--- config.mk ---
export PLATFORM = asap7
export DESIGN_NAME = bcd_keypad_entry_ctrl
export DESIGN_NICKNAME = d
export VERILOG_FILES = /design/src/rtl/bcd_keypad_entry_ctrl.sv
export SDC_FILE = /design/constraint.sdc
export NUM_CORES = 1
export LEC_CHECK = 0
export ABC_AREA = 0
export BUFFER_PORTS_ARGS = -buffer_cell BUFx2_ASAP7_75t_R
export CAP_MARGIN = 20
export CORE_ASPECT_RATIO = 1.2
export CORE_MARGIN = 1
export CORE_UTILIZATION = 33
export CORNER = BC
export DETAILED_ROUTE_END_ITERATION = 8
export PLACE_DENSITY_LB_ADDON = 0.25
export SLEW_MARGIN = 15
export SYNTH_ARGS = -nofsm -noshare
export SYNTH_HDL_FRONTEND = slang
export SYNTH_SLANG_ARGS = --single-unit
--- constraint.sdc ---
# times in ps, capacitances in fF
create_clock -name clk -period 354 [get_ports clk]
set_clock_uncertainty 20 [all_clocks]
set_input_delay 53.1 -clock clk [delete_from_list [all_inputs] [get_ports clk]]
set_output_delay 53.1 -clock clk [all_outputs]
set_load 2 [all_outputs]
--- src/rtl/bcd_keypad_entry_ctrl.sv ---
// bcd_keypad_entry_ctrl
// Synchronizes and debounces a 10-line one-hot keypad, encodes each accepted
// press to BCD, packs up to DIGITS digits and presents the entry on a
// valid/ready handshake when enter is requested.
// Optional feature macro: BCD_KEY_ERR_EN (reject multi-key presses, pulse key_err).
module bcd_keypad_entry_ctrl #(
    parameter int unsigned DIGITS     = 4,
    parameter int unsigned DEB_CYCLES = 8
) (
    input  logic                  clk,
    input  logic                  rst,
    input  logic [9:0]            key,
    input  logic                  enter_in,
    input  logic                  clear_in,
    input  logic                  out_ready,
    output logic                  out_valid,
    output logic [4*DIGITS-1:0]   out_bcd,
    output logic [2:0]            out_count,
    output logic [2:0]            digit_cnt,
    output logic                  overflow,
    output logic                  key_err
);

    localparam int unsigned W   = 4 * DIGITS;
    localparam int unsigned DCW = (DEB_CYCLES > 2) ? $clog2(DEB_CYCLES) : 1;

    typedef enum logic [1:0] {
        IDLE,
        DEBOUNCE,
        HOLD,
        PRESENT
    } state_t;

    state_t         state_q, state_d;
    logic [9:0]     sync1_q, ks_q;
    logic [9:0]     kv_q, kv_d;
    logic [DCW-1:0] dcnt_q, dcnt_d;
    logic [W-1:0]   buf_q, buf_d;
    logic [2:0]     cnt_q, cnt_d;
    logic           ovf_q, ovf_d;
    logic [3:0]     enc;
    logic           accept;
    logic           hold_done;
    logic           reject;

    // Two-flop synchronizer for the asynchronous key lines
    always_ff @(posedge clk or posedge rst) begin
        if (rst) begin
            sync1_q <= '0;
            ks_q    <= '0;
        end else begin
            sync1_q <= key;
            ks_q    <= sync1_q;
        end
    end

    // Highest set index of the debounced key vector wins
    always_comb begin
        enc = '0;
        for (int unsigned i = 0; i < 10; i++) begin
            if (kv_q[i]) enc = 4'(i);
        end
    end

    // The latching sample counts as the first match, so the threshold is DEB_CYCLES-2
    assign accept    = (state_q == DEBOUNCE) && (ks_q == kv_q) &&
                       (dcnt_q == DCW'(DEB_CYCLES - 2));
    assign hold_done = (state_q == HOLD) && (ks_q == '0) &&
                       (dcnt_q == DCW'(DEB_CYCLES - 1));

`ifdef BCD_KEY_ERR_EN
    assign reject = |(kv_q & (kv_q - 10'd1));
`else
    assign reject = 1'b0;
`endif

    // State register
    always_ff @(posedge clk or posedge rst) begin
        if (rst) state_q <= IDLE;
        else     state_q <= state_d;
    end

    // Next-state logic; clear_in overrides every transition
    always_comb begin
        state_d = state_q;
        if (clear_in) begin
            state_d = IDLE;
        end else begin
            case (state_q)
                IDLE: begin
                    if (ks_q != '0)                          state_d = DEBOUNCE;
                    else if (enter_in && (cnt_q != 3'd0))    state_d = PRESENT;
                end
                DEBOUNCE: begin
                    if (ks_q == '0)  state_d = IDLE;
                    else if (accept) state_d = HOLD;
                end
                HOLD: begin
                    if (hold_done) state_d = IDLE;
                end
                PRESENT: begin
                    if (out_ready) state_d = IDLE;
                end
                default: state_d = IDLE;
            endcase
        end
    end

    // Output logic: presentation outputs are driven only in PRESENT
    always_comb begin
        out_valid = (state_q == PRESENT);
        out_bcd   = out_valid ? buf_q : '0;
        out_count = out_valid ? cnt_q : '0;
    end

    assign digit_cnt = cnt_q;
    assign overflow  = ovf_q;

    // Datapath next values: latch/debounce counting, digit packing, handshake clear
    always_comb begin
        kv_d   = kv_q;
        dcnt_d = dcnt_q;
        buf_d  = buf_q;
        cnt_d  = cnt_q;
        ovf_d  = ovf_q;
        if (clear_in) begin
            buf_d = '0;
            cnt_d = '0;
            ovf_d = 1'b0;
        end else begin
            case (state_q)
                IDLE: begin
                    if (ks_q != '0) begin
                        kv_d   = ks_q;
                        dcnt_d = '0;
                    end
                end
                DEBOUNCE: begin
                    if (ks_q != '0 && ks_q != kv_q) begin
                        kv_d   = ks_q;
                        dcnt_d = '0;
                    end else if (accept) begin
                        dcnt_d = '0;
                        if (!reject) begin
                            if (cnt_q < 3'(DIGITS)) begin
                                buf_d = (buf_q << 4) | W'(enc);
                                cnt_d = cnt_q + 3'd1;
                            end else begin
                                ovf_d = 1'b1;
                            end
                        end
                    end else if (ks_q == kv_q) begin
                        dcnt_d = dcnt_q + DCW'(1);
                    end
                end
                HOLD: begin
                    if (ks_q != '0)      dcnt_d = '0;
                    else if (!hold_done) dcnt_d = dcnt_q + DCW'(1);
                end
                PRESENT: begin
                    if (out_ready) begin
                        buf_d = '0;
                        cnt_d = '0;
                        ovf_d = 1'b0;
                    end
                end
                default: ;
            endcase
        end
    end

    // Datapath registers
    always_ff @(posedge clk or posedge rst) begin
        if (rst) begin
            kv_q   <= '0;
            dcnt_q <= '0;
            buf_q  <= '0;
            cnt_q  <= '0;
            ovf_q  <= 1'b0;
        end else begin
            kv_q   <= kv_d;
            dcnt_q <= dcnt_d;
            buf_q  <= buf_d;
            cnt_q  <= cnt_d;
            ovf_q  <= ovf_d;
        end
    end

`ifdef BCD_KEY_ERR_EN
    logic kerr_q;

    // One-cycle error pulse following a rejected multi-key accept
    always_ff @(posedge clk or posedge rst) begin
        if (rst) kerr_q <= 1'b0;
        else     kerr_q <= !clear_in && accept && reject;
    end

    assign key_err = kerr_q;
`else
    assign key_err = 1'b0;
`endif

endmodule

* Word level (Yosys, flattened, before mapping)
Index checks and enable logic that the tools add are counted. W data, S select, Z words.
Cells by class: reduce and logical (&&, ||, !) cells 18, bitwise logic cells 2, add/subtract/negate cells 2, equality and inequality tests 19, mux-type cells 47, $lt $le $gt $ge 1
Operators with widths (number):
- $mux W16 | 6
- $mux W3 | 12
- $mux W4 | 8
- $pmux W16 S2 | 1
- $mux W10 | 2
- $pmux W10 S2 | 1
- $or A16 B4 Y16 | 1
- $ne A3 B3 Y1 const B | 5
- $reduce_and A5 Y1 | 3
- $mux W2 | 7
- $eq A10 B10 Y1 | 1
- $logic_not A10 Y1 | 1
- $ne A10 B10 Y1 | 1
- $reduce_bool A10 Y1 | 1
- $pmux W3 S3 | 1
- $reduce_bool A3 Y1 | 3
- $pmux W2 S4 | 1
- $reduce_and A4 Y1 | 2
- $add A3 B1 Y3 const B | 2
- $eq A3 B3 Y1 const B | 2
- $logic_and A1 B1 Y1 | 6
- $mux W1 | 6
- $ne A3 B2 Y1 const B | 2
- $pmux W3 S2 | 1
- other kinds (12) | 13
Word-level totals: output and inout bits 25, logic and storage cells 97, input port bits 15, register bits 55

* Logic depth before layout (Yosys ltp)
Gate-level depths: netlist of the first run.
word-level depth 15, gate-level depth with buffers 8, depth with buffers taken out 7

* Worst setup path before layout of the first run
OpenSTA, ideal clock, no wires.
path type reg-to-reg, start register state_q[1], end register buf_q[4], setup time 14.7 ps, stages on the path, launching flop included 9, required time 319.3 ps, path buffers 2, arrival time 233.7 ps, period minus slack after synthesis 268.4 ps, slack 85.6 ps, cell sequence DFFASRHQNx1 OR2x2 BUFx6f OR3x2 OAI21x1 AOI221x1 BUFx3 OAI21x1 OA21x2
Between the ends: longest elaborated chain between the ends 5, elaborated cells between the ends (all ways) 12, classes of those cells eq/ne: 6; mux: 2; reduce/logical: 4
Ends and longest elaborated chain:
- start: declaration | RTL line 34 | state_t state_q, state_d;
- start signal: assignment | RTL line 80 | else state_q <= state_d;
- $eq A2 B1 Y1 | RTL line 66, 131
- $logic_and A1 B1 Y1 (2 in series) | RTL line 66 | assign accept = (state_q == DEBOUNCE) && (ks_q == kv_q) &&
- $ne A3 B3 Y1 (no source line)
- $reduce_and A5 Y1 (no source line)
- end signal: assignment | RTL line 183 | buf_q <= buf_d;
- end: declaration | RTL line 38 | logic [W-1:0] buf_q, buf_d;
Parallel ways exist; a longest one is shown, timed or not. A chain may end at the register's enable or synchronous reset.

* Final worst setup path of the first run
start register state_q[1], end register buf_q[8]
Same word-level chain as after synthesis.

==> results by group, run 1 <==
Clock network
  • CTS tree: done
  • Root Buffer: BUFx4
  • CTS Hold Bufs: 20
  • Clk buf depth: 2
  • Clock Sink Count: 55
  • Total CTS buffers: 5
  • Post-CTS setup buffers: 0
  • H-tree depth: 2
  • Clock-pin slew on the worst setup and hold paths: 23 ps
  • Clock Latency Late Sink: 45 ps
  • Post-CTS sizing: 0

Setup path
  • Critical R2R Capture: buf_q[8]$_DFFE_PP0P_
  • Critical path capture point type: flip-flop
  • CP Data Arrival Time: 296 ps
  • Crit Path Category: reg -> reg
  • Data required, critical path: 366 ps
  • Reg2Reg Depth: 7
  • Reg-to-reg startpoint: state_q[1]$_DFFE_PP0P_
  • Max FO, Critical Path: 33
  • Flop-to-flop setup slack: 70 ps
  • Setup crit start kind: flip-flop
  • Crit path launch: state_q[1]$_DFFE_PP0P_

Global route
  • Vias in the first global route: 2629
  • First-pass GRT wire length: 1.19 mm
  • Gr usage total: 5.04%
  • Largest net degree at the start of global routing: 56
  • Grt total ovfl: 0

Yosys
  • Syn. warnings: 1
  • Synth Instances: 288
  • Synthesized cell area: 42.6 um2
  • Synthesized area per cell: 0.148 um2
  • Compound-Gate Fraction of Synth Area: 17.6%
  • Ys flop type: DFFASRHQNx1
  • XOR/XNOR share of the synthesized area: 6.77%
  • Yosys cell types: 32
  • Top-area cell type share of the netlist area: 48.9%
  • Top cells by area, synth: DFFASRHQNx1 49%, NOR2x1 4.9%, OAI21x1 4.4%
  • Register area share after synthesis: 48.9%
  • Post-synthesis adder-cell area fraction: 0%
  • Largest family of logic cells by synthesized area: simple AND/OR/NAND/NOR gates
  • Simple-Gate Fraction of Synth Area: 18.8%
  • Largest area contributor in the netlist: DFFASRHQNx1
  • FF+latch count, synth: 55
  • Synth async-reset ratio: 100%

STA
  • Final setup viols: 0
  • Final period util: 80.1%
  • Worst-Margin Slew: 132 ps
  • Setup TNS: 0 ps
  • Slew Viols, Final: 0
  • Final Hold Violating Endpoints: 0
  • Slew HR: 58.8%
  • Tmin final: 284 ps
  • FMAX: 3530 MHz
  • RSZ-0062 raised after global routing: no

Floorplanning
  • Core area: 125 um2
  • Top Ports: 40
  • Die Ht: 14.5 um
  • Chip Width: 12.4 um
  • Die Area: 179 um2
  • Site row count: 45
  • Starting Density: 34.0%

Route
  • Vias per cell: 5.64
  • DRC viols: 0
  • Wire length on M4: 56 um
  • M2 wire length: 268 um
  • Post-DRT Antenna Nets: 0
  • Pre-antenna DRT Iters: 3
  • Final wirelength: 705 um
  • Routed wl M3: 366 um
  • Total number of vias: 2746
  • WL/cell: 1.45 um
  • DRT iter0 DRCs: 56

Cells and area
  • # diodes: 0
  • Util after Layout: 41.2%
  • Area added between synthesis and finish: 21.1%
  • FILL cells: 669
  • Design Area, Final: 51.6 um2
  • Most common cell after layout, fill and taps aside: BUFx2
  • Most frequent cells in the layout: 59 x BUFx2, 55 x DFFASRHQNx1, 55 x TIEHIx1, 42 x INVx1, 24 x NOR2x1
  • Nets: 411
  • Multi-input logic area: 18.4 um2
  • Register area: 20.8 um2
  • Share of cells above drive strength 1: 33.5%
  • Final std cells w/o fill: 487

Min path
  • Hold Crit Start: out_ready
  • Hold Path End: state_q[0]$_DFFE_PP0P_
  • Hold Crit Class: in -> reg
  • Worst hold stages: 3

Place
  • Post-DP HPWL: 514 um
  • # placed instances: 459
  • Gp weighted congestion: 0.522
  • Dpl cell area: 49.3 um2
  • Number of port buffers: 38

Power and ir drop
  • Pwr dens: 8580 mW/mm2
  • LEAKAGE: 24.2 nW
  • VDD IR-drop max: 2.59 mV

Job
  • Max-cap violation count: 0

Outcome
  • Status: complete, no violations
==> per-layer routing <==
metal	part of all wire, %	global-route usage (%)
M2	38	10.7
M3	52	10.5
M4	7.9	1.94
M5	2.0	1.41
M6	0	0
M7	0	0
==> critical path, stage by stage (launching register included) <==
cell	delay, ps
DFFASRHQNx1	61
OR2x2	25
BUFx3	27
AND2x2	33
AOI221x1	19
BUFx3	38
OAI21x1	13
OA21x2	18
==> per-stage QoR <==
step           setup slack [ps]  power, mW  hold slack (ps)
2_1_floorplan              85.6      0.305             10.8
3_3_place_gp               76.1      0.311             10.9
3_5_place_dp               76.3      0.312             11.1
4_1_cts                    71.9      0.447             6.70
5_1_grt                    60.3      0.459             5.44
6_report                   70.5      0.443             6.92
==> state kept, by name, indices dropped and copies added (netlist names) <==
signal     flops
digit_cnt      3
state_q        2
ks_q          10
dcnt_q         3
buf_q         16
kv_q          10
overflow       1
sync1_q       10
==> area by class of cell <==
cell class	count	share of cell area [%]
Tie cell	56	4.74
Multi-Input combinational cell	174	35.7
Inverter	43	3.67
Clock buffer	7	1.58
Timing Repair Buffer	61	8.70
Tap cell	90	5.08
Sequential cell	55	40.4
Clock inverter	1	0.169
==> cell usage after synthesis, types with 2 or more instances <==
library cell	number
INVx1	42
XNOR2x2	10
OR4x1	7
AND2x2	16
NAND2x1	9
BUFx6f	3
NOR2x1	24
OR3x1	4
AND3x1	7
BUFx2	7
AOI21x1	11
AO21x2	2
DFFASRHQNx1	55
AND4x1	14
BUFx4f	3
OR2x2	3
AO21x1	14
OA211x2	4
XOR2x2	8
OA21x2	18
OAI21x1	16
==> logic make-up after synthesis <==
| kind of cell | after synthesis |
|---|---|
| AO/OA/AOI/OAI | 69 |
| XOR/XNOR | 18 |
| buffers and inverters | 57 |
| flip-flops | 55 |
| other | 2 |
| AND/OR/NAND/NOR | 87 |
==> worst max-delay path by stage <==
stage / endpoint / depth (start not counted) / slack [ps]
5_1_grt: buf_q[8]$_DFFE_PP0P_ / 7 / 60
4_1_cts: buf_q[9]$_DFFE_PP0P_ / 7 / 72
3_3_place_gp: buf_q[11]$_DFFE_PP0P_ / 7 / 76
3_5_place_dp: buf_q[9]$_DFFE_PP0P_ / 7 / 76
6_report: buf_q[8]$_DFFE_PP0P_ / 7 / 70
2_1_floorplan: buf_q[4]$_DFFE_PP0P_ / 8 / 86
==> power breakdown <==
part / switching [mW] / internal [mW] / total [mW]
logic: 0.0402 / 0.0471 / 0.0873
registers: 0.0236 / 0.200 / 0.223
clock network: 0.0738 / 0.0586 / 0.132
total: 0.138 / 0.305 / 0.443
Note: power is estimated with default switching activity, not from simulation.
==> run 2: changes to the inputs <==
==> constraint.sdc (replaced) <==
# times in ps, capacitances in fF
create_clock -name clk -period 270 [get_ports clk]
set_clock_uncertainty 20 [all_clocks]
set_input_delay 40.5 -clock clk [delete_from_list [all_inputs] [get_ports clk]]
set_output_delay 40.5 -clock clk [all_outputs]
set_load 2 [all_outputs]
==> run 2 against run 1 <==
Design area is 2.9% higher. First-iteration DRC count is 57% higher. Via count is 3.0% higher. Non-clock buffer count is 20 higher. Combinational power is 45% higher. Global-route usage is 0.21 points higher. Worst hold slack better by 0.60 ps. Die area stayed put. Critical endpoint is now buf_q[4]$_DFFE_PP0P_. Largest power group unchanged. Total power is 30% higher. Largest cell class unchanged. Sequential power is 30% higher.
==> results by group, run 2 (synthesized netlist as in run 1, its figures left out) <==
Setup path
  • Data required, critical path: 283 ps (was 366 ps)
  • Max FO, Critical Path: 33 (unchanged)
  • Flop-to-flop setup slack: 12 ps (was 70 ps)
  • Critical path capture point type: flip-flop (unchanged)
  • Crit Path Category: reg -> reg (unchanged)
  • CP Data Arrival Time: 271 ps (was 296 ps)
  • Setup crit start kind: flip-flop (unchanged)
  • CP delay by family, top: simple AND/OR/NAND/NOR gates (was buffers and inverters)
  • Reg2Reg Depth: 6 (was 7)
  • Reg-to-reg startpoint: kv_q[5]$_DFFE_PP0P_ (was state_q[1]$_DFFE_PP0P_)
  • Max stage delay on crit path: 58 ps (was 61 ps)
  • Crit-path cells: XOR2x2 -> OR4x1 -> OR4x1 -> AOI221x1 -> BUFx6f -> OA21x2 (was OR2x2 -> BUFx3 -> AND2x2 -> AOI221x1 -> BUFx3 -> OAI21x1 -> OA21x2)
  • Most common cell on crit path: OR4x1 (was BUFx3)
  • Critical Path Slowest Stage Cell: DFFASRHQNx1 (unchanged)
  • Critical R2R Capture: buf_q[4]$_DFFE_PP0P_ (was buf_q[8]$_DFFE_PP0P_)
  • Crit path buf inv count: 1 (was 2)

Power and ir drop
  • LEAKAGE: 25.3 nW (was 24.2 nW)
  • Pwr dens: 10800 mW/mm2 (was 8580 mW/mm2)
  • VDD IR-drop max: 3.51 mV (was 2.59 mV)

Floorplanning
  • Core area: 125 um2 (unchanged)
  • Top Ports: 40 (unchanged)
  • Starting Density: 34.0% (unchanged)
  • Die Area: 179 um2 (unchanged)
  • Site row count: 45 (unchanged)
  • Chip Width: 12.4 um (unchanged)
  • Die Ht: 14.5 um (unchanged)

Place
  • Gp weighted congestion: 0.505 (was 0.522)
  • Number of port buffers: 38 (unchanged)
  • Post-DP HPWL: 537 um (was 514 um)

Global route
  • First-pass GRT wire length: 1.24 mm (was 1.19 mm)
  • Gr usage total: 5.25% (was 5.04%)
  • Largest net degree at the start of global routing: 56 (unchanged)
  • Vias in the first global route: 2780 (was 2629)
  • Grt total ovfl: 0 (unchanged)

Route
  • Final wirelength: 733 um (was 705 um)
  • Total number of vias: 2829 (was 2746)
  • DRC viols: 0 (unchanged)
  • Pre-antenna DRT Iters: 3 (unchanged)
  • DRT iter0 DRCs: 88 (was 56)
  • Post-DRT Antenna Nets: 0 (unchanged)
  • Vias per cell: 5.58 (was 5.64)
  • WL/cell: 1.45 um (about the same)

Cells and area
  • # diodes: 0 (unchanged)
  • Share of cells above drive strength 1: 36.7% (was 33.5%)
  • Top reg by flops: buf_q (unchanged)
  • Most frequent cells in the layout: 71 x BUFx2, 55 x DFFASRHQNx1, 55 x TIEHIx1, 42 x INVx1, 24 x NOR2x1 (was 59 x BUFx2, 55 x DFFASRHQNx1, 55 x TIEHIx1, 42 x INVx1, 24 x NOR2x1)
  • Nets: 431 (was 411)
  • Max reg flops: 16 (unchanged)
  • Most common cell after layout, fill and taps aside: BUFx2 (unchanged)
  • Area added between synthesis and finish: 24.6% (was 21.1%)
  • FILL cells: 672 (was 669)

Clock network
  • Post-CTS setup buffers: 0 (unchanged)
  • Clk buf depth: 2 (unchanged)
  • Total CTS buffers: 5 (unchanged)
  • Clock-pin slew on the worst setup and hold paths: 23 ps (about the same)
  • H-tree depth: 2 (unchanged)
  • Clock Latency Late Sink: 45 ps (about the same)
  • Root Buffer: BUFx4 (unchanged)
  • CTS tree: done (unchanged)
  • Clock Sink Count: 55 (unchanged)
  • Post-CTS sizing: 0 (unchanged)

Min path
  • Hold Crit Start: key[5] (was out_ready)
  • Hold Path End: sync1_q[5]$_DFF_PP0_ (was state_q[0]$_DFFE_PP0P_)
  • Hold Crit Class: in -> reg (unchanged)
  • Worst hold stages: 4 (was 3)

STA
  • Final setup viols: 0 (unchanged)
  • Slew HR: 61.1% (was 58.8%)
  • RSZ-0062 raised after global routing: no (unchanged)
  • Final period util: 95.4% (was 80.1%)
  • Slew Viols, Final: 0 (unchanged)
  • Worst-Margin Slew: 125 ps (was 132 ps)
  • Final Hold Violating Endpoints: 0 (unchanged)
  • Setup TNS: 0 ps (unchanged)
  • Tmin final: 258 ps (was 284 ps)
  • FMAX: 3880 MHz (was 3530 MHz)
  • WHS: 7.52 ps (was 6.92 ps)

Job
  • Max-cap violation count: 0 (unchanged)

Outcome
  • Status: complete, no violations (unchanged)
[run 2: per-layer routing]
layer  track usage [%]  up-vias  wire length [um]
M7                   0        -                 0
M6                   0        0                 0
M5                1.18        0                12
M4                1.72       18                45
M3                11.4       86               388
M2                11.0     1581               286
M1                   -     1144                 -
[run 2: how the worst max path moves through the flow]
stage | from | end | slack (ps) | depth (start not counted)
floorplan | state_q[1]$_DFFE_PP0P_ | buf_q[4]$_DFFE_PP0P_ | 2 | 8
global placement | kv_q[7]$_DFFE_PP0P_ | kv_q[8]$_DFFE_PP0P_ | 23 | 6
detailed placement | state_q[1]$_DFFE_PP0P_ | buf_q[11]$_DFFE_PP0P_ | 21 | 7
CTS | kv_q[7]$_DFFE_PP0P_ | kv_q[3]$_DFFE_PP0P_ | 18 | 6
global route | kv_q[7]$_DFFE_PP0P_ | kv_q[1]$_DFFE_PP0P_ | 7 | 6
finish | kv_q[5]$_DFFE_PP0P_ | buf_q[4]$_DFFE_PP0P_ | 12 | 6
[run 2: area by class of cell]
type,count,area [um2],area share [%]
well taps,90,2.62,4.94
clock buffers,6,0.583,1.10
clock inverters,2,0.190,0.357
multi-input cells,174,18.4,34.7
tie cells,56,2.45,4.61
repair buffers,81,6.12,11.5
flip-flops and latches,55,20.8,39.2
inverters,43,1.90,3.57
[run 2: worst register-to-register path, stage delays in order (launching register included)]
cell,delay (ps)
DFFASRHQNx1,58
XOR2x2,26
OR4x1,29
OR4x1,36
AOI221x1,17
BUFx6f,25
OA21x2,37
[run 2: per-stage QoR]
step | instance area (um2) | std cells | setup slack [ps] | power, mW | util (%)
6_report | 53.1 | 507 | 12.3 | 0.574 | 42.4
5_1_grt | 53.1 | 507 | 6.83 | 0.594 | 42.4
4_1_cts | 53.1 | 507 | 17.8 | 0.578 | 42.4
3_5_place_dp | 50.0 | 467 | 20.6 | 0.414 | 39.9
3_3_place_gp | 50.0 | 467 | 22.6 | 0.412 | 39.9
2_1_floorplan | 45.0 | 342 | 1.63 | 0.400 | -
[run 2: repair_timing]
item | CTS | global route
hold endpoints to repair | 11 | 0
hold buffers | 32 | 0
endpoints found under the setup margin | 0 | 0
[run 2: power breakdown]
group          switching [mW]  internal [mW]
clock                   0.103         0.0553
combinational          0.0588         0.0679
sequential             0.0273          0.262
